### src/rtl/pulse_encoder_banked.sv
// Maps random bytes to one-hot pulse channels and packs the per-cycle state symbols into banked words.
// Optional macro BANK_MARKER_EN replaces each bank-final word with the running bank count.
module pulse_encoder_banked #(
  parameter int unsigned NUM_CH  = 6,
  parameter int unsigned STATE_W = 3,
  parameter int unsigned WORD_W  = 32,
  parameter int unsigned ADDR_W  = 16,
  parameter int unsigned BANK_AW = 14
) (
  input  logic                        clk,
  input  logic                        rst,
  input  logic                        enable_signal,
  input  logic [7:0]                  i_data,
  input  logic [NUM_CH*8-1:0]         thr,
  output logic [NUM_CH-1:0]           pulses,
  output logic [WORD_W-1:0]           SD_data,
  output logic [ADDR_W-1:0]           adr_reg,
  output logic [ADDR_W-BANK_AW-1:0]   cpy_en,
  output logic                        save_data_pulse
);

  localparam int unsigned SPW    = WORD_W / STATE_W;
  localparam int unsigned SLOT_W = (SPW > 1) ? $clog2(SPW) : 1;
  localparam int unsigned BANK_W = ADDR_W - BANK_AW;
  localparam logic [STATE_W-1:0] VACUUM    = '1;
  localparam logic [SLOT_W-1:0]  LAST_SLOT = SLOT_W'(SPW - 1);

  logic [NUM_CH-1:0]  r_pulses;
  logic [WORD_W-1:0]  r_sd;
  logic [WORD_W-1:0]  r_buf;
  logic [ADDR_W-1:0]  r_adr;
  logic [BANK_W-1:0]  r_cpy;
  logic               r_save;
  logic [SLOT_W-1:0]  r_slot;
  logic [31:0]        r_bank_count;

  logic [STATE_W-1:0] w_state;
  logic [NUM_CH-1:0]  w_onehot;
  logic [WORD_W-1:0]  w_word;
  logic [WORD_W-1:0]  w_out;
  logic [BANK_AW-1:0] w_adr_low;
  logic               w_bank_final;
  logic               w_last;

  // Lowest channel whose threshold exceeds the sample wins; none matching gives the vacuum symbol.
  always_comb begin
    w_state  = VACUUM;
    w_onehot = '0;
    for (int k = int'(NUM_CH) - 1; k >= 0; k--) begin
      if (i_data < thr[8*k +: 8]) begin
        w_state     = STATE_W'(k + 1);
        w_onehot    = '0;
        w_onehot[k] = 1'b1;
      end
    end
  end

  // Word under assembly including this cycle's symbol; slot 0 starts from a clean buffer.
  always_comb begin
    w_word = (r_slot == '0) ? '0 : r_buf;
    for (int s = 0; s < int'(SPW); s++) begin
      if (r_slot == SLOT_W'(s)) begin
        w_word[STATE_W*s +: STATE_W] = w_state;
      end
    end
  end

  // Address the finishing word carries, used to spot the last word of a bank.
  always_comb begin
    w_adr_low    = (r_slot == '0) ? (r_adr[BANK_AW-1:0] + BANK_AW'(1)) : r_adr[BANK_AW-1:0];
    w_bank_final = &w_adr_low;
    w_last       = (r_slot == LAST_SLOT);
`ifdef BANK_MARKER_EN
    w_out        = w_bank_final ? WORD_W'(r_bank_count) : w_word;
`else
    w_out        = w_word;
`endif
  end

  always_ff @(posedge clk) begin
    if (!rst) begin
      r_pulses     <= '0;
      r_sd         <= '0;
      r_buf        <= '0;
      r_adr        <= '0;
      r_cpy        <= '0;
      r_save       <= 1'b0;
      r_slot       <= '0;
      r_bank_count <= '0;
    end else begin
      r_save <= 1'b0;
      if (enable_signal) begin
        r_pulses <= w_onehot;
        r_buf    <= w_word;
        if (r_slot == '0) begin
          r_adr <= r_adr + ADDR_W'(1);
        end
        if (w_last) begin
          r_slot <= '0;
          r_sd   <= w_out;
          r_save <= 1'b1;
          if (w_bank_final) begin
            r_cpy        <= r_cpy + BANK_W'(1);
            r_bank_count <= r_bank_count + 32'd1;
          end
        end else begin
          r_slot <= r_slot + SLOT_W'(1);
        end
      end else begin
        r_pulses <= '0;
      end
    end
  end

  assign pulses          = r_pulses;
  assign SD_data         = r_sd;
  assign adr_reg         = r_adr;
  assign cpy_en          = r_cpy;
  assign save_data_pulse = r_save;

endmodule

### config.mk
export PLATFORM = asap7
export DESIGN_NAME = pulse_encoder_banked
export DESIGN_NICKNAME = d
export VERILOG_FILES = /design/src/rtl/pulse_encoder_banked.sv
export SDC_FILE = /design/constraint.sdc
export NUM_CORES = 1
export LEC_CHECK = 0
export ABC_AREA = 1
export BUFFER_PORTS_ARGS = -buffer_cell BUFx2_ASAP7_75t_R
export CORE_MARGIN = 0.5
export CORE_UTILIZATION = 57
export CORNER = TC
export DETAILED_ROUTE_END_ITERATION = 8
export PLACE_DENSITY = 0.82
export SYNTH_ARGS = -nofsm -noshare
export SYNTH_HDL_FRONTEND = slang
export SYNTH_SLANG_ARGS = --single-unit
### constraint.sdc
# times in ps, capacitances in fF
create_clock -name clk -period 310 [get_ports clk]
set_input_delay 46.5 -clock clk [delete_from_list [all_inputs] [get_ports clk]]
set_output_delay 46.5 -clock clk [all_outputs]
set_load 3 [all_outputs]
# After elaboration in Yosys (flattened, before gate mapping)

Index checks and enable logic that the tools add are counted.

Bits in latches: 0
Memory bits (read-only): 0
Memories: 0
RAM bits: 0
Bits in registers: 93
Output and inout bits: 57

Eq/ne operators: 9
Magnitude comparators: 6
Muxes and demuxes: 26
Shifts and indexed selects: 0
Divide/modulo/power cells: 0
Reductions and logical operators: 10
$mul: 0
Add/subtract/negate cells: 4
Bitwise operators: 2

Operator list:

| cell                                                 | count |
|---|---|
| < comparator 8 bit                                   | 6 |
| 2-to-1 mux 3 bit                                     | 16 |
| 2-to-1 mux 32 bit                                    | 1 |
| adder 16 x 1 -> 16 bit (second input constant)       | 1 |
| equality test 4 x 3 -> 1 bit (second input constant) | 4 |
| AND reduction 16 bit                                 | 1 |
| adder 14 x 1 -> 14 bit (second input constant)       | 1 |
| 2-to-1 mux 14 bit                                    | 1 |
| equality test 4 x 2 -> 1 bit (second input constant) | 2 |
| equality test 4 bit (second input constant)          | 2 |
| 2-to-1 mux 4 bit                                     | 2 |
| OR reduction 7 bit                                   | 1 |
| 2-to-1 mux 6 bit                                     | 1 |
| AND reduction 2 bit                                  | 3 |
| OR reduction 6 bit                                   | 1 |
| 2-to-1 mux 5 bit                                     | 1 |
| OR reduction 5 bit                                   | 1 |
| adder 4 x 1 -> 4 bit (second input constant)         | 1 |
| equality test 4 x 1 -> 1 bit (second input constant) | 1 |
| logical NOT 4 bit                                    | 1 |
| OR reduction 4 bit                                   | 1 |
| 2-to-1 mux 1 bit                                     | 3 |
| OR reduction 3 bit                                   | 1 |
| adder 2 x 1 -> 2 bit (second input constant)         | 1 |
| other kinds (2)                                      | 3 |

# Longest topological paths before layout

Gate-level depths: netlist (run 1).

Word-level depth: 8
Depth in mapped cells: 12
Gate-level depth less buffers: 11

# Worst setup path before layout (run 1)

No wires, ideal clock.

Kind: flip-flop to flip-flop
Start: reg r_slot[0]
End: reg r_adr[5], in the netlist adr_reg[5]
Stages on the path, launching flop included: 12
Path buffers: 1
Data arrival time: 264.5 ps
Clock period less this slack: 284.3 ps
Path slack: 25.7 ps
Cell sequence: DFFHQNx1 > BUFx6f > NAND2x2 > INVx3 > NAND2x2 > NOR2x1 > INVx1 > OR3x1 > NOR2x1 > AND2x2 > AOI21x1 > OA21x2

Cells in the longest elaborated chain, start to end: 2

RTL lines:

| what                                 | line | source |
|---|---|---|
| start, declared                      | 34   | `logic [SLOT_W-1:0] r_slot;` |
| start signal, assigned               | 107  | `r_slot <= r_slot + SLOT_W'(1);` |
| logical NOT 4 bit                    | 95   | `if (r_slot == '0) begin` |
| AND reduction 2 bit (no source line) | --   |  |
| end signal, assigned                 | 96   | `r_adr <= r_adr + ADDR_W'(1);` |
| end, declared                        | 31   | `logic [ADDR_W-1:0] r_adr;` |

Every way passes these cells.
A chain may end at the register's enable or synchronous reset.

# Final worst setup path (run 1)

Same ends and word-level chain as after synthesis.

==> results of run 1 <==
==> cells by family after synthesis <==
kind of cell	share of synthesized area, %
simple gates	23.08
compound gates	26.70
buf+inv	10.98
flops	32.03
xor+xnor	7.208
==> cells in the final DEF, fill, tap and decap left out, types with 9 or more instances in the layout <==
cell type,n
BUFx3,19
OAI21x1,39
BUFx2,115
NOR2x1,64
AND2x2,14
INVx1,107
XNOR2x2,12
AND3x1,28
BUFx4,9
AO21x1,44
XOR2x2,15
NAND2x1,78
OA21x2,13
AOI21x1,92
OR3x1,10
DFFHQNx1,90
==> power groups by stage <==
| stage | logic [W] | registers [W] | clock network, W |
|---|---|---|---|
| global placement | 0.000169 | 0.000372 | 0 |
| finish | 0.000173 | 0.000358 | 0.000255 |
| CTS | 0.000174 | 0.000358 | 0.000257 |
| detailed placement | 0.000172 | 0.000373 | 0 |
| floorplan | 0.000143 | 0.000372 | 0 |
| global route | 0.000183 | 0.000358 | 0.000268 |
==> critical path: stages (launching register included) <==
cell and delay [ps]:
DFFHQNx1 65, NAND2x2 26, INVx3 21, NAND2x2 21, NOR2x1 21, INVx1 17
OR3x1 27, NOR2x1 21, AND2x2 30, AOI21x1 13, OA21x2 23
==> layout make-up <==
type	count	area, sq um
fill	806	47.75
multi-input combinational	446	46.69
sequential	90	26.24
timing repair buffer	139	10.77
inverter	119	5.453
tap	88	2.566
clock buffer	13	2.027
clock inverter	3	0.2770
==> per-stage QoR <==
stage | power [W] | hold WS [ps]
floorplan | 0.0005146 | 56.69
global placement | 0.0005413 | 58.66
detailed placement | 0.0005447 | 61.02
CTS | 0.0007888 | 9.720
global route | 0.0008086 | 8.158
finish | 0.0007866 | 11.08
==> worst paths after layout <==
path | endpoint | cells after the start | slack, ps
setup / recovery | adr_reg[5]$_SDFFE_PN0P_ | 10 | 13
hold / removal | r_buf[15]$_SDFFE_PN0P_ | 2 | 11
setup reg to reg | adr_reg[5]$_SDFFE_PN0P_ | 10 | 13
hold reg to reg | r_buf[31]$_SDFFE_PN0P_ | 2 | 61
==> layer usage <==
layer / part of all wire [%] / global-route usage (%)
M2: 36 / 24.88
M3: 51 / 24.57
M4: 9.2 / 3.349
M5: 3.2 / 3.423
M6: 0 / 0
M7: 0 / 0
==> what timing repair did <==
action,CTS,global route
hold endpoints to repair,0,0
gates resized for setup,0,0
setup buffers,2,0
endpoints found under the setup margin,3,0
==> results.toml, run 1 <==
[outcome]
status = "finished, final reports clean"

[final_layout]
finalInstanceArea_sq_um = 94.03
area_growth_pct = 14.77
fin_util_pct = 66.32
stdcell_count = 898
num_antenna_cells = 0
largest_register_ffs = 32
layout-drive-gt1-share_pct = 29.38
final_nets = 864

[clock_tree]
htreeDepth = 3
postCtsHoldBufs = 0
cts_inserted_buffers = 9
cts_tree = "built"
path_clk_slew_ps = 28
cts-root-buf = "BUFx4"
clock-sinks = 90
clock_latency_ps = 66
clockBufferDepth = 2

[routing]
vias_per_cell = 6.488
drc = 0
dr_wl_m4_um = 136
dr_wl_m3_um = 761
wl_m2_um = 533
ant_nets = 0
drt-pass1-iter-count = 3
wl_per_cell_um = 1.647
wl_um = 1479
first_iter_violations = 73
vias = 5826

[timing]
fmax_mhz = 3372
clock-skew-final_ps = 4.414
setup_viol = 0
finalMaxSlewViolations = 0
fin_ws_ps = 13.41
setup_tns_ps = 0
hold_viol_final = 0
tightest_slew_ps = 116.8
period_share_pct = 95.67
rsz0062_at_grt = "no"
slew_headroom_pct = 63.50
period_needed_ps = 296.6

[die]
fp.dieH_um = 12.99
start_util_pct = 57.78
coreArea_sq_um = 141.8
ioPinCount = 116
dieArea_sq_um = 168.7
fp-row-count = 44
fp.dieW_um = 12.99

[synthesis]
synth_cells = 689
yosys.area.top_type = "DFFHQNx1"
yosysSeqAreaShare_pct = 32.03
netlist_top_cells_area = "DFFHQNx1 32%, AOI21x1 13%, NAND2x1 8.3%"
ys.flop_type = "DFFHQNx1"
synth.distinct_cells = 34
syn_area_per_cell_sq_um = 0.1189
synth.most_common_cell = "INVx1"
synth_async_sr_flop_share_pct = 0
ys_warn_count = 1
synth_top_cells_by_count = "107 x INVx1, 92 x AOI21x1, 90 x DFFHQNx1"
synth-seq-cells = 90
syn-num-nets = 748
synth_top_area_share_pct = 32.03
netlist_area_sq_um = 81.93

[global_routing]
grt_pass1_vias = 5862
grt_start_max_net_pins = 39
grt_pass1_wl_um = 2518
grt_overflow = 0
grt_use_total_pct = 11.61

[pwr]
p_int_w = 0.0005562
swShare_pct = 29.28
max-vdd-ir-drop_v = 0.002660
pwr-share-clk_pct = 32.5
p_switching_w = 0.0002303
p_comb_share_pct = 22.0
seqPwrFrac_pct = 45.5
p_per_area_nw_per_um2 = 8365
p_leak_nw = 82.15

[place]
gp_congestion = 0.5622
dp_slack_ps = -4.408
port_buffers = 115
placed_area_sq_um = 91.55
dp.cells = 880
hpwlAfterDp_um = 1184

[setup_path]
arrival_ps = 351
r2r-start = "r_slot[0]$_SDFFE_PN0P_"
setup.worst_path.start = "r_slot[0]$_SDFFE_PN0P_"
crit_type = "reg -> reg"
cp-start-kind = "flop"
path_max_fanout = 7
crit_path_end_kind = "flop"
cp.required_ps = 365

[flow_run]
drv_cap = 0

[worst_hold_path]
hp-class = "in -> reg"
hold_path.startpoint = "enable_signal"
(Power assumes the default switching activity.)
==> inputs of run 2 (changes only) <==
- ABC_AREA: 1 -> default
- CORE_UTILIZATION: 57 -> 56
- PLACE_DENSITY: 0.82 -> 0.83
- TNS_END_PERCENT: default -> 10
==> run 2 against run 1 <==
Net effect: clock skew down 0.19 ps; synthesized cell count down 20%; cell count down 13%; clock power down 13%; wire length down 7.7%; critical endpoint is now adr_reg[15]$_SDFFE_PN0P_; sequential power down 2%; via count down 8.1%; highest routed layer unchanged; non-clock buffer count up 21; area after synthesis down 16%.
==> results.toml, run 2 <==
[setup_path]
arrival_ps = 366
setup.worst_path.start = "r_slot[1]$_SDFFE_PN0P_"
path_max_fanout = 4
crit_path_end_kind = "flop"
crit_type = "reg -> reg"
endpoint = "adr_reg[15]$_SDFFE_PN0P_"
cp-start-kind = "flop"
crit_chain = "AND4x2 -> NAND2x2 -> OR2x2 -> OR3x2 -> OR2x6 -> OR5x1 -> XNOR2x1 -> AND2x4"
critPathMaxStageDelay_ps = 60
r2r-start = "r_slot[1]$_SDFFE_PN0P_"
cp_num_cells = 8
slowest_stage = "DFFHQNx1"
crit_family = "simple AND/OR/NAND/NOR gates"
r2r_end = "adr_reg[15]$_SDFFE_PN0P_"
critPathBufInv = 0
cp.required_ps = 372
ff2ff_path_depth = 8
reg2reg_setup_slack_ps = 6

[die]
ioPinCount = 116
fp.dieH_um = 12.07
fp-row-count = 40
coreArea_sq_um = 119.0
dieArea_sq_um = 145.8
start_util_pct = 57.72
fp.dieW_um = 12.07

[clock_tree]
cts_setup_buffers = 0
cts_tree = "built"
htreeDepth = 3
clock_latency_ps = 64
cts-root-buf = "BUFx4"
postCtsHoldBufs = 0
cts_inserted_buffers = 9
clock-sinks = 90
path_clk_slew_ps = 27
clockBufferDepth = 2

[routing]
drt-pass1-iter-count = 4
ant_nets = 0
drc = 0
vias = 5353
wl_per_cell_um = 1.746
first_iter_violations = 78
wl_um = 1365
vias_per_cell = 6.845

[timing]
slew_headroom_pct = 66.99
fmax_mhz = 3289
clock-skew-final_ps = 4.221
finalMaxSlewViolations = 0
setup_tns_ps = 0
tightest_slew_ps = 105.6
hold_viol_final = 0
rsz0062_at_grt = "no"
hold_ws_ps = 28.95
period_needed_ps = 304.0
period_share_pct = 98.07
setup_viol = 0

[synthesis]
synth_top_area_share_pct = 38.22
netlist_top_cells_area = "DFFHQNx1 38%, INVx1 7.3%, OA211x2 5.3%"
synth_async_sr_flop_share_pct = 0
synth-seq-cells = 90
yosysSeqAreaShare_pct = 38.22
syn-num-nets = 611
netlist_area_sq_um = 68.67
synth.most_common_cell = "INVx1"
ys.flop_type = "DFFHQNx1"
synth_top_cells_by_count = "114 x INVx1, 90 x DFFHQNx1, 35 x AND2x2"
synth_cells = 552
syn_area_per_cell_sq_um = 0.1244
synth.distinct_cells = 42
ys_warn_count = 1
yosys.area.top_type = "DFFHQNx1"

[final_layout]
final_common_cell = "BUFx2"
final_nets = 756
layout_common_cells = "116 x BUFx2, 114 x INVx1, 90 x DFFHQNx1"
largest_register_ffs = 32
layout-drive-gt1-share_pct = 45.01
fill_cells = 599
area_growth_pct = 21.63
fin_util_pct = 70.21
num_antenna_cells = 0

[global_routing]
grt_pass1_vias = 5159
grt_overflow = 0
grt_pass1_wl_um = 2240
grt_start_max_net_pins = 38
grt_use_total_pct = 11.39

[place]
hpwlAfterDp_um = 1092
gp_congestion = 0.5416
port_buffers = 115

[flow_run]
drv_cap = 0

[pwr]
p_leak_nw = 79.88
p_per_area_nw_per_um2 = 8473
max-vdd-ir-drop_v = 0.004522
totalPowerFinal_w = 0.0007077

[worst_hold_path]
hp-class = "in -> reg"

[outcome]
status = "finished, final reports clean"
run 2: cell count changes in the layout (fill, tap and decap cells not counted), moves of 22 or more:
cell	before	now
BUFx3	19	41
AO21x1	44	20
NOR2x1	64	14
NAND2x1	78	24
OA211x2	2	31
AOI21x1	92	2
run 2: cell families after synthesis:
kind of cell	synth area share, %
AND/OR/NAND/NOR	19.21
XOR/XNOR	5.159
flip-flops	38.22
adder cells (fa/ha/maj)	1.529
buffers and inverters	10.17
AO/OA/AOI/OAI	25.71
run 2: cell type report:
class,count,area (sq um),share of cell area (%)
clock buffer,14,1.779,2.130
clock inverter,2,0.1750,0.2095
inverter,114,4.986,5.970
multi-input combinational,322,35.46,42.45
sequential,90,26.24,31.42
tap,80,2.333,2.793
timing repair buffer,160,12.55,15.03
run 2: metrics by stage:
stage / area [sq um] / setup slack [ps] / cells
after global routing: 83.53 / 0.2110 / 782
after floorplan: 68.67 / -35.93 / 552
after global placement: 81.50 / -15.84 / 766
final: 83.53 / 5.989 / 782
after CTS: 83.47 / 1.795 / 782
after detailed placement: 81.50 / -20.54 / 766
run 2: timing repair:
action / CTS / global route
gates cloned: 0 / 0
setup endpoints to repair: 2 / 2
resized for setup: 1 / 2
pin swaps: 1 / 6
run 2: metal layers:
layer,track usage (%),routed length [um],vias up
M1,-,-,2165
M2,24.97,488,2796
M3,23.64,690,340
M4,3.949,145,52
M5,3.098,41,0
M6,0,0,0
M7,0,0,-
run 2: tightest hold or removal path, delay by kind of cell:
kind	cells	cell delay [ps]
buffers and inverters	2	37
AND/OR/NAND/NOR	2	26
run 2: power breakdown:
group	switching (W)	total, W	internal [W]
combinational	0.0000693	0.000135	0.0000658
sequential	0.00000213	0.000350	0.000348
clock	0.000114	0.000223	0.000108
run 2: worst min path at each step:
| stage | slack, ps | start | to | cells after the start |
|---|---|---|---|---|
| 3_5_place_dp | 52 | SD_data[18]$_SDFFE_PN0P_ | SD_data[18]$_SDFFE_PN0P_ | 1 |
| 2_1_floorplan | 50 | SD_data[9]$_SDFFE_PN0P_ | SD_data[9]$_SDFFE_PN0P_ | 1 |
| 4_1_cts | 25 | enable_signal | r_buf[31]$_SDFFE_PN0P_ | 4 |
| 5_1_grt | 27 | enable_signal | r_buf[31]$_SDFFE_PN0P_ | 4 |
| 6_report | 29 | enable_signal | r_buf[31]$_SDFFE_PN0P_ | 4 |
| 3_3_place_gp | 51 | SD_data[21]$_SDFFE_PN0P_ | SD_data[21]$_SDFFE_PN0P_ | 1 |
